### src/rtl/alu_pkg.sv
`default_nettype none
// +----------------------------------------------------------------------------+
// | alu_pkg : opcodes, FSM state encoding and default width for alu_ac_unit    |
// | Revision: 1.0                                                              |
// +----------------------------------------------------------------------------+
package alu_pkg;

  localparam int c_default_width = 16;

  localparam logic [3:0] c_op_pass = 4'd0;
  localparam logic [3:0] c_op_add  = 4'd1;
  localparam logic [3:0] c_op_sub  = 4'd2;
  localparam logic [3:0] c_op_and  = 4'd3;
  localparam logic [3:0] c_op_or   = 4'd4;
  localparam logic [3:0] c_op_xor  = 4'd5;
  localparam logic [3:0] c_op_not  = 4'd6;
  localparam logic [3:0] c_op_inc  = 4'd7;
  localparam logic [3:0] c_op_dec  = 4'd8;
  localparam logic [3:0] c_op_shl  = 4'd9;
  localparam logic [3:0] c_op_shr  = 4'd10;
  localparam logic [3:0] c_op_mul  = 4'd11;
  localparam logic [3:0] c_op_clr  = 4'd12;

  typedef enum logic [0:0] {
    ST_IDLE = 1'b0,
    ST_MUL  = 1'b1
  } alu_state_t;

endpackage
`default_nettype wire

### src/rtl/alu_mul_seq.sv
`default_nettype none
// +----------------------------------------------------------------------------+
// | alu_mul_seq : shift-add multiplier, one iteration per cycle, WIDTH cycles  |
// | Revision: 1.0                                                              |
// +----------------------------------------------------------------------------+
module alu_mul_seq
  import alu_pkg::*;
#(
  parameter int WIDTH = c_default_width
) (
  input  logic               Clock,
  input  logic               Reset_n,
  input  logic               start,
  input  logic [WIDTH-1:0]   a,
  input  logic [WIDTH-1:0]   b,
  output logic               busy,
  output logic               last,
  output logic [2*WIDTH-1:0] product
);

  localparam int                 c_cnt_w    = $clog2(WIDTH);
  localparam logic [c_cnt_w-1:0] c_last_cnt = c_cnt_w'(WIDTH - 1);

  logic [2*WIDTH-1:0] r_mcand;
  logic [2*WIDTH-1:0] r_acc;
  logic [WIDTH-1:0]   r_mplier;
  logic [c_cnt_w-1:0] r_cnt;
  logic               r_busy;
  logic [2*WIDTH-1:0] w_acc_next;

  // product is the accumulator after the current iteration; complete when last is high
  assign w_acc_next = r_acc + (r_mplier[0] ? r_mcand : {(2*WIDTH){1'b0}});
  assign product    = w_acc_next;
  assign last       = r_busy && (r_cnt == c_last_cnt);
  assign busy       = r_busy;

  always_ff @(posedge Clock or negedge Reset_n) begin
    if (!Reset_n) begin
      r_mcand  <= '0;
      r_acc    <= '0;
      r_mplier <= '0;
      r_cnt    <= '0;
      r_busy   <= 1'b0;
    end else if (r_busy) begin
      r_acc    <= w_acc_next;
      r_mcand  <= r_mcand << 1;
      r_mplier <= r_mplier >> 1;
      r_cnt    <= r_cnt + 1'b1;
      if (last) begin
        r_busy <= 1'b0;
      end
    end else if (start) begin
      r_mcand  <= {{WIDTH{1'b0}}, a};
      r_mplier <= b;
      r_acc    <= '0;
      r_cnt    <= '0;
      r_busy   <= 1'b1;
    end
  end

endmodule
`default_nettype wire

### src/rtl/alu_ac_unit.sv
`default_nettype none
// +----------------------------------------------------------------------------+
// | alu_ac_unit : accumulator ALU with Z/C flags; MUL only with IAAA_ALU_MUL_EN |
// | Revision: 1.0                                                              |
// +----------------------------------------------------------------------------+
module alu_ac_unit
  import alu_pkg::*;
#(
  parameter int WIDTH = c_default_width
) (
  input  logic             Clock,
  input  logic             Reset_n,
  input  logic [WIDTH-1:0] A_BUS_in,
  input  logic [WIDTH-1:0] B_BUS_in,
  input  logic [3:0]       ALU_OP,
  input  logic             ALU_start,
  input  logic             AC_load,
  output logic [WIDTH-1:0] AC_out,
  output logic             Z_flag,
  output logic             C_flag,
  output logic             ALU_busy,
  output logic             ALU_done
);

  localparam logic [WIDTH-1:0] c_one = {{(WIDTH-1){1'b0}}, 1'b1};

  alu_state_t       r_state;
  logic [WIDTH-1:0] r_ac;
  logic             r_z;
  logic             r_c;
  logic             r_done;

  logic [WIDTH-1:0] w_res;
  logic [WIDTH:0]   w_sum;
  logic             w_carry;
  logic             w_legal;
  logic             w_is_mul;

  always_comb begin
    w_res    = r_ac;
    w_sum    = '0;
    w_carry  = 1'b0;
    w_legal  = 1'b1;
    w_is_mul = 1'b0;
    case (ALU_OP)
      c_op_pass: w_res = A_BUS_in;
      c_op_add: begin
        w_sum   = {1'b0, A_BUS_in} + {1'b0, B_BUS_in};
        w_res   = w_sum[WIDTH-1:0];
        w_carry = w_sum[WIDTH];
      end
      c_op_sub: begin
        w_res   = A_BUS_in - B_BUS_in;
        w_carry = (A_BUS_in < B_BUS_in);
      end
      c_op_and: w_res = A_BUS_in & B_BUS_in;
      c_op_or:  w_res = A_BUS_in | B_BUS_in;
      c_op_xor: w_res = A_BUS_in ^ B_BUS_in;
      c_op_not: w_res = ~A_BUS_in;
      c_op_inc: begin
        w_sum   = {1'b0, r_ac} + {1'b0, c_one};
        w_res   = w_sum[WIDTH-1:0];
        w_carry = w_sum[WIDTH];
      end
      c_op_dec: begin
        w_res   = r_ac - c_one;
        w_carry = (r_ac == '0);
      end
      c_op_shl: begin
        w_res   = {A_BUS_in[WIDTH-2:0], 1'b0};
        w_carry = A_BUS_in[WIDTH-1];
      end
      c_op_shr: begin
        w_res   = {1'b0, A_BUS_in[WIDTH-1:1]};
        w_carry = A_BUS_in[0];
      end
      c_op_clr: w_res = '0;
`ifdef IAAA_ALU_MUL_EN
      c_op_mul: w_is_mul = 1'b1;
`endif
      default: w_legal = 1'b0;
    endcase
  end

`ifdef IAAA_ALU_MUL_EN
  logic               w_mul_start;
  logic               w_mul_busy;
  logic               w_mul_last;
  logic [2*WIDTH-1:0] w_mul_product;

  assign w_mul_start = ALU_start && w_is_mul && (r_state == ST_IDLE);

  alu_mul_seq #(
    .WIDTH (WIDTH)
  ) u_mul (
    .Clock   (Clock),
    .Reset_n (Reset_n),
    .start   (w_mul_start),
    .a       (A_BUS_in),
    .b       (B_BUS_in),
    .busy    (w_mul_busy),
    .last    (w_mul_last),
    .product (w_mul_product)
  );

  assign ALU_busy = w_mul_busy;
`else
  assign ALU_busy = 1'b0;
`endif

  always_ff @(posedge Clock or negedge Reset_n) begin
    if (!Reset_n) begin
      r_state <= ST_IDLE;
      r_ac    <= '0;
      r_z     <= 1'b0;
      r_c     <= 1'b0;
      r_done  <= 1'b0;
    end else begin
      r_done <= 1'b0;
      case (r_state)
        ST_IDLE: begin
          // start wins over load; illegal ops still acknowledge with done
          if (ALU_start) begin
            if (w_is_mul) begin
              r_state <= ST_MUL;
            end else begin
              r_done <= 1'b1;
              if (w_legal) begin
                r_ac <= w_res;
                r_z  <= (w_res == '0);
                r_c  <= w_carry;
              end
            end
          end else if (AC_load) begin
            r_ac <= A_BUS_in;
          end
        end
`ifdef IAAA_ALU_MUL_EN
        ST_MUL: begin
          if (w_mul_last) begin
            r_ac    <= w_mul_product[WIDTH-1:0];
            r_z     <= (w_mul_product[WIDTH-1:0] == '0);
            r_c     <= |w_mul_product[2*WIDTH-1:WIDTH];
            r_done  <= 1'b1;
            r_state <= ST_IDLE;
          end
        end
`endif
        default: r_state <= ST_IDLE;
      endcase
    end
  end

  assign AC_out   = r_ac;
  assign Z_flag   = r_z;
  assign C_flag   = r_c;
  assign ALU_done = r_done;

endmodule
`default_nettype wire

### config.mk
export PLATFORM = ihp-sg13g2
export DESIGN_NAME = alu_ac_unit
export DESIGN_NICKNAME = d
export VERILOG_FILES = /design/src/rtl/alu_pkg.sv /design/src/rtl/alu_mul_seq.sv /design/src/rtl/alu_ac_unit.sv
export SDC_FILE = /design/constraint.sdc
export NUM_CORES = 1
export LEC_CHECK = 0
export BUFFER_PORTS_ARGS = -buffer_cell sg13g2_buf_2
export CAP_MARGIN = 20
export CORE_ASPECT_RATIO = 1.75
export CORE_MARGIN = 20
export CORE_UTILIZATION = 38
export CTS_BUF_LIST = sg13g2_buf_2
export CTS_CLUSTER_DIAMETER = 50
export CTS_CLUSTER_SIZE = 7
export DETAILED_ROUTE_END_ITERATION = 8
export SLEW_MARGIN = 20
export SYNTH_ARGS = -nofsm -noshare
export SYNTH_HDL_FRONTEND = slang
export SYNTH_SLANG_ARGS = --single-unit
### constraint.sdc
create_clock -name Clock -period 2.45 [get_ports Clock]
set_input_delay 0.245 -clock Clock [delete_from_list [all_inputs] [get_ports Clock]]
set_output_delay 0.245 -clock Clock [all_outputs]
set_load 0.1 [all_outputs]
==> impl_results.md, run 1 <==
* Final min period at 2.26 ns
* HP Class: input pin to flop
* Endpoints failing hold at 0
* Setup TNS at 0 ns
* Crit path cell chain: buf_1 -> and4_1 -> nand3_1 -> a221oi_1 -> nor2b_1 -> nor4_1 -> and4_1 -> a21oi_1 -> nor4_1 -> nand4_1 -> o21ai_1
* Post-cts sizing count at 0
* Fin nets at 973
* Final global-route overflow total at 0
* Grt Metal2 use at 26.3%
* Routability cong. at 0.530
* Worst Setup Start Kind: flop
* Setup Fix Bufs, Post-CTS at 0
* # diodes at 0
* Metal4 Track Usage GR at 0.812%
* F_max at 443 MHz
* Vias in the first global route at 6146
* Vias at 6947
* Relative slew slack at 83.5%
* Worst clock skew at 0.00763 ns
* Most frequent cells in the layout: 96 x buf_1, 90 x o21ai_1, 76 x nand2_1, 76 x nor2_1, 72 x buf_2
* CTS sink cnt at 19
* Worst Slack Setup Final at 0.192 ns
* Synth Area per Inst at 10.7 µm²
* Post-route DRC at 0
* Placed Area at 9660 µm²
* Max Root-Sink Buffers at 2
* GRT busiest layer: Metal2
* Commonest non-fill, non-tap cell in the layout: buf_1
* Max-fanout violation count at 0
* Min Hold Slack at 0.207 ns
* Row count at 54
* Routed Antenna Nets at 0
* Initial DRC count at 657
* Synth cell types at 37
* Root buf cell: buf_2
* CP max FO at 8
* Fraction of layout cells with a size suffix above 1 at 9.55%
* Routed len/inst at 29.6 µm
* Clock transition at the registers of the reported paths at 0.06 ns
* Least-Margin Pin Slew at 0.414 ns
* Yosys warns at 1
* Total GRT Usage at 9.22%
* Initial antenna violation count at 0
* CTS tree: built
* Final setup fails at 0
* Via density at 7.45
* Power per cell area at 168 nW/µm²
* Num CTS Buffers at 5
* Initial Utilization at 38.8%
* Synthesized flop and latch total at 19
* Number of H-tree levels at 2
* Layout Area Growth over Synthesis at 3.30%
* Final period util at 92.2%
* Syn nets at 917
* Kind of critical path: flop to flop
* RSZ-0062 raised after global routing: false
* # hold bufs at CTS at 0
* Peak supply drop at 4.04 mV
* CP Capture Type: flop
* Largest net degree at the start of global routing at 9
* N_taps at 0
* Core area at 24200 µm²
* CP peak stage delay at 0.30 ns
* Final HPWL DP at 23.4 mm
* First-pass GRT wire length at 41.7 mm
* Worst-skew pair later-pin latency at 0.20 ns
* Pins Over Slew Limit at 0
* Max-cap viol count at 0
* Cell count after synthesis at 877
* Port bufs at 58
* Die height at 248 µm
* Worst Path Arrival at 2.33 ns
* Place WS at 0.0560 ns
* Global Route Metal3 Usage at 11.7%
* Slowest-stage cell, CP: nor4_1
* LEAKAGE at 915 nW
* Seq/Total Area, Yosys at 9.91%
* I/O pin cnt at 60
* Worst EP required at 2.52 ns
* Die footprint at 39400 µm²
* DRT Wirelength at 27.6 mm
* Cell Area, Synth at 9400 µm²
* Die Width at 159 µm
* DRT Pass-1 Iters at 5
* Design Area, Final at 9710 µm²
* Status: finished clean
==> cells in the mapped netlist, drive strengths merged <==
cell type,instances,share of area (%)
a21o,19,2.6
a21oi,59,5.7
a221oi,38,5.9
a22oi,31,3.6
and2,23,2.2
and3,11,1.5
and4,10,1.5
buf,116,11
dfrbpq,19,9.9
inv,30,1.8
mux2,17,3.3
mux4,2,0.81
nand2,76,5.9
nand2b,37,3.7
nand3,57,5.5
nand3b,9,1.2
nand4,33,3.8
nor2,76,5.9
nor2b,24,2.3
nor3,30,3.1
nor4,21,3.1
o21ai,90,8.7
or2,12,1.2
or3,10,1.4
or4,6,0.93
tielo,1,0.077
xnor2,11,1.7
xor2,9,1.4
==> critical path: cells and delay by family (launching register included) <==
| family | cells | cell delay, ns |
|---|---|---|
| AND/OR/NAND/NOR | 7 | 1.32 |
| flip-flops | 1 | 0.28 |
| AO/OA/AOI/OAI | 3 | 0.36 |
| buffers and inverters | 1 | 0.17 |
==> report_power, final <==
part	internal [mW]	switching, mW	total [mW]
Combinational	0.318	0.663	0.981
Clock	0.0418	0.0667	0.109
Sequential	0.489	0.0536	0.543
Total	0.849	0.783	1.63
==> sequential cells by signal, summed over array words and instances (netlist names) <==
register / count
AC_out: 16
ALU_done: 1
Z_flag: 1
C_flag: 1
==> cells by family after synthesis <==
group	synth area share (%)
other	0.0772
AO/OA/AOI/OAI	26.4
flip-flops	9.91
AND/OR/NAND/NOR	43.2
buffers and inverters	13.2
multiplexers	4.09
XOR/XNOR	3.09
==> path summary, 6_finish.rpt <==
| kind | start | to | slack, ns | cells after the start |
|---|---|---|---|---|
| worst max-delay path | AC_out[0]$_DFFE_PN0P_ | Z_flag$_DFFE_PN0P_ | 0.19 | 11 |
| worst min-delay path | ALU_start | ALU_done$_DFF_PN0_ | 0.21 | 1 |
| worst max register to register | AC_out[0]$_DFFE_PN0P_ | Z_flag$_DFFE_PN0P_ | 0.19 | 11 |
| worst min register to register | C_flag$_DFFE_PN0P_ | C_flag$_DFFE_PN0P_ | 0.29 | 2 |
| max in group asynchronous | Reset_n | AC_out[14]$_DFFE_PN0P_ | 1.85 | 2 |
| min in group asynchronous | Reset_n | AC_out[9]$_DFFE_PN0P_ | 0.28 | 1 |
==> per-stage QoR <==
stage | util [%] | std cells | total power, mW
6_report | 40.1 | 932 | 1.63
5_1_grt | 40.1 | 932 | 1.73
4_1_cts | 40.1 | 932 | 1.63
3_5_place_dp | 39.9 | 926 | 1.52
3_3_place_gp | 39.9 | 926 | 1.52
2_1_floorplan | - | 877 | 1.30
==> layout make-up <==
class,instances,area [µm²]
sequential,19,931
timing repair buffer,165,1330
clock buffer,5,45.4
multi-input combinational,711,7220
fill,1696,14500
clock inverter,1,5.44
tie,1,7.26
inverter,30,167
==> routing by layer <==
layer,vias up,wire [µm]
Metal1,3257,-
Metal3,475,10500
Metal4,10,3660
Metal2,3205,13400
Metal5,-,29
No activity file was read; power rests on OpenSTA's default activity.
==> run 2, diff against run 1 <==
CORE_UTILIZATION = 42   (was 38)
clock period = 2.9 ns   (was 2.45 ns; I/O delays follow)
==> run 2 against run 1 <==
  * Sequential share of layout area up 0.21 points
  * Critical path type unchanged
  * Register-to-register slack better by 0.26 ns
  * Setup slack better by 0.26 ns
  * Flip-flop and latch count unchanged
==> impl_results.md, run 2 (same netlist as run 1, synthesis figures left out) <==
* P_sw at 656 µW (was 783 µW)
* CP max FO at 8 (unchanged)
* Die Width at 153 µm (was 159 µm)
* Final setup fails at 0 (unchanged)
* Row count at 51 (was 54)
* DRT Wirelength at 27.3 mm (was 27.6 mm)
* Most frequent cells in the layout: 90 x o21ai_1, 79 x buf_1, 76 x nand2_1, 76 x nor2_1, 66 x buf_2 (was 96 x buf_1, 90 x o21ai_1, 76 x nand2_1, 76 x nor2_1, 72 x buf_2)
* Initial DRC count at 734 (was 657)
* Power per cell area at 144 nW/µm² (was 168 nW/µm²)
* Clock transition at the registers of the reported paths at 0.06 ns (about the same)
* Peak supply drop at 3.70 mV (was 4.04 mV)
* Least-Margin Pin Slew at 0.478 ns (was 0.414 ns)
* Worst clock skew at 0.00562 ns (was 0.00763 ns)
* Commonest non-fill, non-tap cell in the layout: o21ai_1 (was buf_1)
* Placed cells at 901 (was 926)
* Max reg flops at 16 (unchanged)
* RSZ-0062 raised after global routing: false (unchanged)
* CP peak stage delay at 0.37 ns (was 0.30 ns)
* Die footprint at 36400 µm² (was 39400 µm²)
* LEAKAGE at 777 nW (was 915 nW)
* Setup Fix Bufs, Post-CTS at 0 (unchanged)
* Min Hold Slack at 0.248 ns (was 0.207 ns)
* Clock Power Share at 6.7% (about the same)
* Initial antenna violation count at 0 (unchanged)
* Worst EP required at 2.97 ns (was 2.52 ns)
* CTS sink cnt at 19 (unchanged)
* Final min period at 2.45 ns (was 2.26 ns)
* F_max at 408 MHz (was 443 MHz)
* Fin nets at 948 (was 973)
* Setup TNS at 0 ns (unchanged)
* Sequential Power Share at 33.4% (was 33.2%)
* Comb power frac at 59.9% (was 60.1%)
* HP Class: input pin to flop (unchanged)
* Fill cell count at 1505 (was 1696)
* First-pass GRT wire length at 42.0 mm (was 41.7 mm)
* Via density at 7.59 (was 7.45)
* Endpoints failing hold at 0 (unchanged)
* Worst Path Arrival at 2.52 ns (was 2.33 ns)
* Routed len/inst at 30.1 µm (was 29.6 µm)
* Initial Utilization at 43.2% (was 38.8%)
* Routability cong. at 0.534 (was 0.530)
* Pins Over Slew Limit at 0 (unchanged)
* Post-route DRC at 0 (unchanged)
* Fraction of layout cells with a size suffix above 1 at 8.93% (was 9.55%)
* # hold bufs at CTS at 0 (unchanged)
* Worst-skew pair later-pin latency at 0.20 ns (about the same)
* Number of H-tree levels at 2 (unchanged)
* Root buf cell: buf_2 (unchanged)
* Total GRT Usage at 10.0% (was 9.22%)
* Max-fanout violation count at 0 (unchanged)
* Vias in the first global route at 6083 (was 6146)
* Final period util at 84.4% (was 92.2%)
* Worst Slack Setup Final at 0.451 ns (was 0.192 ns)
* Layout Area Growth over Synthesis at 1.10% (was 3.30%)
* I/O pin cnt at 60 (unchanged)
* Die height at 238 µm (was 248 µm)
* DRT Pass-1 Iters at 5 (unchanged)
* Slowest-stage cell, CP: nand4_1 (was nor4_1)
* Most frequent CP cell: nand4_1
* CP Capture Type: flop (unchanged)
* CP top delay family: simple AND/OR/NAND/NOR gates (unchanged)
* Largest net degree at the start of global routing at 9 (unchanged)
* Relative slew slack at 80.9% (was 83.5%)
* Kind of critical path: flop to flop (unchanged)
* Place WS at 0.342 ns (was 0.0560 ns)
* Port bufs at 58 (unchanged)
* Worst Setup Start Kind: flop (unchanged)
* Status: finished clean (unchanged)
* Pint at 707 µW (was 849 µW)
* Final HPWL DP at 23.0 mm (was 23.4 mm)
* Max Root-Sink Buffers at 2 (unchanged)
* N_taps at 0 (unchanged)
* # diodes at 0 (unchanged)
* Buf+Inv Stages, Crit Path at 1 (unchanged)
* Routed Antenna Nets at 0 (unchanged)
* CTS tree: built (unchanged)
* Vias at 6880 (was 6947)
* Crit path cell chain: buf_1 -> nand4_1 -> nor2_1 -> and3_1 -> a22oi_1 -> o21ai_1 -> and2_1 -> nand4_1 -> nor4_1 -> nand4_1 -> o21ai_1 (was buf_1 -> and4_1 -> nand3_1 -> a221oi_1 -> nor2b_1 -> nor4_1 -> and4_1 -> a21oi_1 -> nor4_1 -> nand4_1 -> o21ai_1)
* Final global-route overflow total at 0 (unchanged)
* Sw frac at 48.1% (was 47.9%)
* Core area at 21700 µm² (was 24200 µm²)
* Max-cap viol count at 0 (unchanged)
* Post-cts sizing count at 0 (unchanged)
* Final non-filler cell total at 907 (was 932)
* Num CTS Buffers at 5 (unchanged)
-- run 2: cell types whose count changed in the layout (fill, tap and decap cells not counted) --
| cell | before | now |
|---|---|---|
| buf_1 | 96 | 79 |
| buf_2 | 72 | 66 |
| buf_4 | 2 | 0 |
-- run 2: power groups by stage --
stage                     clock, mW  sequential (mW)  combinational (mW)
after global placement            0            0.461               0.803
after global routing          0.112            0.463               0.879
after floorplan                   0            0.608               0.486
final                        0.0914            0.456               0.817
after detailed placement          0            0.462               0.805
after CTS                    0.0947            0.456               0.808
-- run 2: final timing paths --
| kind | from | endpoint | slack, ns | cells after the start |
|---|---|---|---|---|
| max reg2reg | AC_out[1]$_DFFE_PN0P_ | Z_flag$_DFFE_PN0P_ | 0.45 | 11 |
| max | AC_out[1]$_DFFE_PN0P_ | Z_flag$_DFFE_PN0P_ | 0.45 | 11 |
| min | ALU_start | ALU_done$_DFF_PN0_ | 0.25 | 1 |
| min in group asynchronous | Reset_n | AC_out[1]$_DFFE_PN0P_ | 0.31 | 1 |
| min reg2reg | C_flag$_DFFE_PN0P_ | C_flag$_DFFE_PN0P_ | 0.30 | 2 |
| max in group asynchronous | Reset_n | Z_flag$_DFFE_PN0P_ | 2.06 | 3 |
-- run 2: cell type report --
| type | instances | area, µm² | share of cell area (%) |
|---|---|---|---|
| multi-input cells | 711 | 7220 | 76.0 |
| inverters | 30 | 167 | 1.76 |
| repair buffers | 140 | 1130 | 11.9 |
| clock buffers | 5 | 45.4 | 0.477 |
| tie cells | 1 | 7.26 | 0.0764 |
| flip-flops and latches | 19 | 931 | 9.80 |
| clock inverters | 1 | 5.44 | 0.0573 |
-- run 2: metrics by stage --
step | utilization [%] | cell area (µm²) | power (mW)
6_report | 43.7 | 9500 | 1.36
5_1_grt | 43.7 | 9500 | 1.45
4_1_cts | 43.7 | 9500 | 1.36
3_5_place_dp | 43.5 | 9450 | 1.27
3_3_place_gp | 43.5 | 9450 | 1.26
2_1_floorplan | - | 9400 | 1.09
-- run 2: metal layers --
layer	vias up	routed length, µm	GRT usage, %
Metal5	-	31	0
Metal4	4	3570	1.14
Metal3	447	10400	13.0
Metal2	3221	13300	27.8
Metal1	3208	-	-
==> run 3, diff against run 2 <==
ABC_AREA = 1   (was default)
clock period = 2.3 ns   (was 2.9 ns; I/O delays follow)
==> run 3 against run 2 <==
  * The run now ends with setup timing unresolved
  * Core utilization increased by 11 points
  * Synthesized area decreased by 31%
  * Global-route usage decreased by 0.41 points
  * Critical path depth increased by 14
  * Wire length decreased by 28%
  * First-iteration DRC count decreased by 39%
  * Power increased by 6.2%
  * Flip-flop and latch count unchanged
  * Register-to-register slack got worse by 0.56 ns
  * Synthesized cell count decreased by 24%
  * Sequential power increased by 19%
  * Combinational power decreased by 7.0%
  * Critical path type unchanged
  * Critical endpoint unchanged
  * Largest cell class unchanged
  * Highest routed layer is now Metal4
==> impl_results.md, run 3 <==
* Status: complete, but fails checks (was finished clean)
* Failing checks: setup timing
* DRT Pass-1 Iters at 5 (unchanged)
* Sw frac at 44.3% (was 48.1%)
* Worst-skew pair later-pin latency at 0.22 ns (was 0.20 ns)
* Max Root-Sink Buffers at 2 (unchanged)
* Worst Setup Start Kind: flop (unchanged)
* Routed len/inst at 22.5 µm (was 30.1 µm)
* Fin nets at 907 (was 948)
* Register area at 940 µm² (was 931 µm²)
* Max-cap viol count at 0 (unchanged)
* Final min period at 2.41 ns (was 2.45 ns)
* Cell Area, Synth at 6470 µm² (was 9400 µm²)
* Worst Slack Setup Final at -0.114 ns (was 0.451 ns)
* Worst clock skew at 0.0236 ns (was 0.00562 ns)
* Routed Antenna Nets at 0 (unchanged)
* Metal3 routed WL at 7.08 mm (was 10.4 mm)
* Total GRT Usage at 9.59% (was 10.0%)
* Area leader, netlist: dfrbpq_1 (unchanged)
* Seq/Total Area, Yosys at 14.4% (was 9.91%)
* Yosys warns at 1 (unchanged)
* Die Width at 134 µm (was 153 µm)
* Vias at 5278 (was 6880)
* XOR/XNOR Fraction of Synth Area at 1.79% (was 3.09%)
* Row count at 42 (was 51)
* Worst Path Arrival at 2.50 ns (was 2.52 ns)
* Prevailing post-synth register cell: dfrbpq_1 (unchanged)
* Endpoints failing hold at 0 (unchanged)
* Die height at 204 µm (was 238 µm)
* Die footprint at 27300 µm² (was 36400 µm²)
* Fill cell count at 969 (was 1505)
* Post-route DRC at 0 (unchanged)
* Synthesized flop and latch total at 19 (unchanged)
* HP Class: input pin to flop (unchanged)
* Final HPWL DP at 16.3 mm (was 23.0 mm)
* Placed Area at 7780 µm² (was 9450 µm²)
* First-pass GRT wire length at 29.6 mm (was 42.0 mm)
* Routed wl Metal4 at 2.40 mm (was 3.57 mm)
* Sequential Power Share at 37.4% (was 33.4%)
* Pins Over Slew Limit at 0 (unchanged)
* Largest net degree at the start of global routing at 9 (unchanged)
* Layout Area Growth over Synthesis at 25.0% (was 1.10%)
* Core area at 14900 µm² (was 21700 µm²)
* Initial DRC count at 448 (was 734)
* Fraction of synthesized area in multiplexers at 0% (was 4.09%)
* Clock Power Share at 10.2% (was 6.7%)
* Initial Utilization at 43.5% (was 43.2%)
* Synth Area per Inst at 9.71 µm² (was 10.7 µm²)
* Placed cells at 843 (was 901)
* Commonest non-fill, non-tap cell in the layout: buf_1 (was o21ai_1)
* Num CTS Buffers at 5 (unchanged)
* Largest family of logic cells by synthesized area: simple AND/OR/NAND/NOR gates (unchanged)
* Syn nets at 706 (was 917)
* Peak supply drop at 2.49 mV (was 3.70 mV)
* # hold bufs at CTS at 0 (unchanged)
* Final total power at 1.45 mW (was 1.36 mW)
* Design Area, Final at 8090 µm² (was 9500 µm²)
* I/O pin cnt at 60 (unchanged)
* Clock transition at the registers of the reported paths at 0.06 ns (about the same)
* WL Metal2 at 10.0 mm (was 13.3 mm)
* Final period util at 105% (was 84.4%)
* Yosys top cell area share at 14.4% (was 9.91%)
* Place WS at -0.153 ns (was 0.342 ns)
* Final non-filler cell total at 868 (was 907)
* Multi-input logic area at 4590 µm² (was 7220 µm²)
* Relative slew slack at 89.8% (was 80.9%)
* Worst EP required at 2.39 ns (was 2.97 ns)
* RSZ-0062 raised after global routing: true (was false)
* CP max FO at 3 (was 8)
* Vias in the first global route at 4726 (was 6083)
* Least-Margin Pin Slew at 0.255 ns (was 0.478 ns)
* Power per cell area at 179 nW/µm² (was 144 nW/µm²)
* Final global-route overflow total at 0 (unchanged)
* Cell count after synthesis at 666 (was 877)
* Root buf cell: buf_2 (unchanged)
* Top post-synthesis cells by count: 112 x inv_1, 109 x nand2_1, 95 x nor2_1 (was 90 x o21ai_1, 76 x nand2_1, 76 x nor2_1)
* Synth cell types at 34 (was 37)
* CP Capture Type: flop (unchanged)
* CTS tree: built (unchanged)
* Final setup fails at 1 (was 0)
* Port bufs at 58 (unchanged)
* Fraction of the mapped netlist area in simple logic gates at 44.3% (was 43.2%)
* Max reg flops at 16 (unchanged)
* Initial antenna violation count at 0 (unchanged)
* Comb power frac at 52.5% (was 59.9%)
* Number of H-tree levels at 2 (unchanged)
* DRT Wirelength at 19.5 mm (was 27.3 mm)
* # diodes at 0 (unchanged)
* Setup TNS at -0.114 ns (was 0 ns)
* Kind of critical path: flop to flop (unchanged)
* Most frequent cell after synthesis: inv_1 (was o21ai_1)
* P_sw at 641 µW (was 656 µW)
* Routability cong. at 0.504 (was 0.534)
* Largest cells by area after synthesis: dfrbpq_1 14%, nand2_1 12%, nor2_1 11% (was dfrbpq_1 9.9%, o21ai_1 8.7%, a221oi_1 5.9%)
* Pint at 806 µW (was 707 µW)
* Fraction of layout cells with a size suffix above 1 at 17.1% (was 8.93%)
* Via density at 6.08 (was 7.59)
* Post-synthesis compound-gate area fraction at 23.9% (was 26.4%)
* N_taps at 0 (unchanged)
* CTS sink cnt at 19 (unchanged)
* F_max at 414 MHz (was 408 MHz)
* Most frequent cells in the layout: 147 x buf_1, 106 x inv_1, 103 x nand2_1 (was 90 x o21ai_1, 79 x buf_1, 76 x nand2_1, 76 x nor2_1, 66 x buf_2)
* LEAKAGE at 445 nW (was 777 nW)
* Max-fanout violation count at 0 (unchanged)
[run 3: cell count changes after synthesis, moves of 23 or more]
cell      delta
a21oi_1     -26
buf_1       -61
nand2_1     +33
buf_2       -23
inv_1       +84
a221oi_1    -23
[run 3: path summary, 6_finish.rpt]
path | to | slack, ns | from | cells past startpoint
setup / recovery | Z_flag$_DFFE_PN0P_ | -0.11 | AC_out[0]$_DFFE_PN0P_ | 25
hold / removal | ALU_done$_DFF_PN0_ | 0.19 | ALU_start | 1
setup reg to reg | Z_flag$_DFFE_PN0P_ | -0.11 | AC_out[0]$_DFFE_PN0P_ | 25
hold reg to reg | C_flag$_DFFE_PN0P_ | 0.30 | C_flag$_DFFE_PN0P_ | 2
max in group asynchronous | AC_out[10]$_DFFE_PN0P_ | 1.50 | Reset_n | 3
min in group asynchronous | AC_out[1]$_DFFE_PN0P_ | 0.27 | Reset_n | 1
[run 3: per-stage QoR]
step	hold WS [ns]	util [%]
finish	0.186	54.4
global route	0.159	54.4
CTS	0.179	52.9
detailed placement	0.287	52.4
global placement	0.293	52.4
floorplan	0.262	-
[run 3: power by group through the flow]
stage / clock [mW] / combinational [mW] / sequential [mW]
final: 0.147 / 0.760 / 0.541
after global routing: 0.162 / 0.822 / 0.545
after CTS: 0.151 / 0.734 / 0.541
after detailed placement: 0 / 0.731 / 0.549
after global placement: 0 / 0.719 / 0.547
after floorplan: 0 / 0.340 / 0.714
[run 3: critical path: stages, from the launching register on]
cell,delay [ns]
dfrbpq_2,0.21
nand2_2,0.04
nor2_2,0.04
inv_2,0.03
nor2_2,0.03
inv_2,0.04
nor2_2,0.03
buf_1,0.07
buf_1,0.07
buf_1,0.08
buf_1,0.08
buf_1,0.06
buf_1,0.07
buf_1,0.07
buf_1,0.07
nand2_1,0.04
a22oi_1,0.09
nor3_1,0.12
o21ai_1,0.09
nor4_1,0.27
nand4_1,0.22
nor4_2,0.17
nand2b_1,0.15
nor2_2,0.08
nand2_2,0.05
nand2_2,0.03
[run 3: cell families (layout without fill, tap and decap cells)]
group,count (synthesis),in the layout
flip-flops,19,19
other,1,1
buffers and inverters,145,347
XOR/XNOR,8,8
AO/OA/AOI/OAI,153,153
AND/OR/NAND/NOR,340,340
[run 3: routing by layer]
layer	up-vias	track usage, %	share of wire [%]
Metal4	0	0.940	12
Metal2	2352	27.5	51
Metal5	-	0	0
Metal1	2599	-	-
Metal3	327	11.9	36
[run 3: final cells by class]
cell class                      instances  share of cell area, %
Multi-Input combinational cell        501                   56.8
Timing Repair Buffer                  220                   22.3
Sequential cell                        19                   11.6
Inverter                              119                   8.32
Clock buffer                            7                  0.785
Tie cell                                1                 0.0897
Clock inverter                          1                 0.0673
[run 3: repair_timing]
| item | 4_1_cts | 5_1_grt |
|---|---|---|
| gates resized for setup | 1 | 19 |
| setup buffers | 0 | 17 |
| setup endpoints to repair | 1 | 5 |
| pin swaps | 0 | 15 |
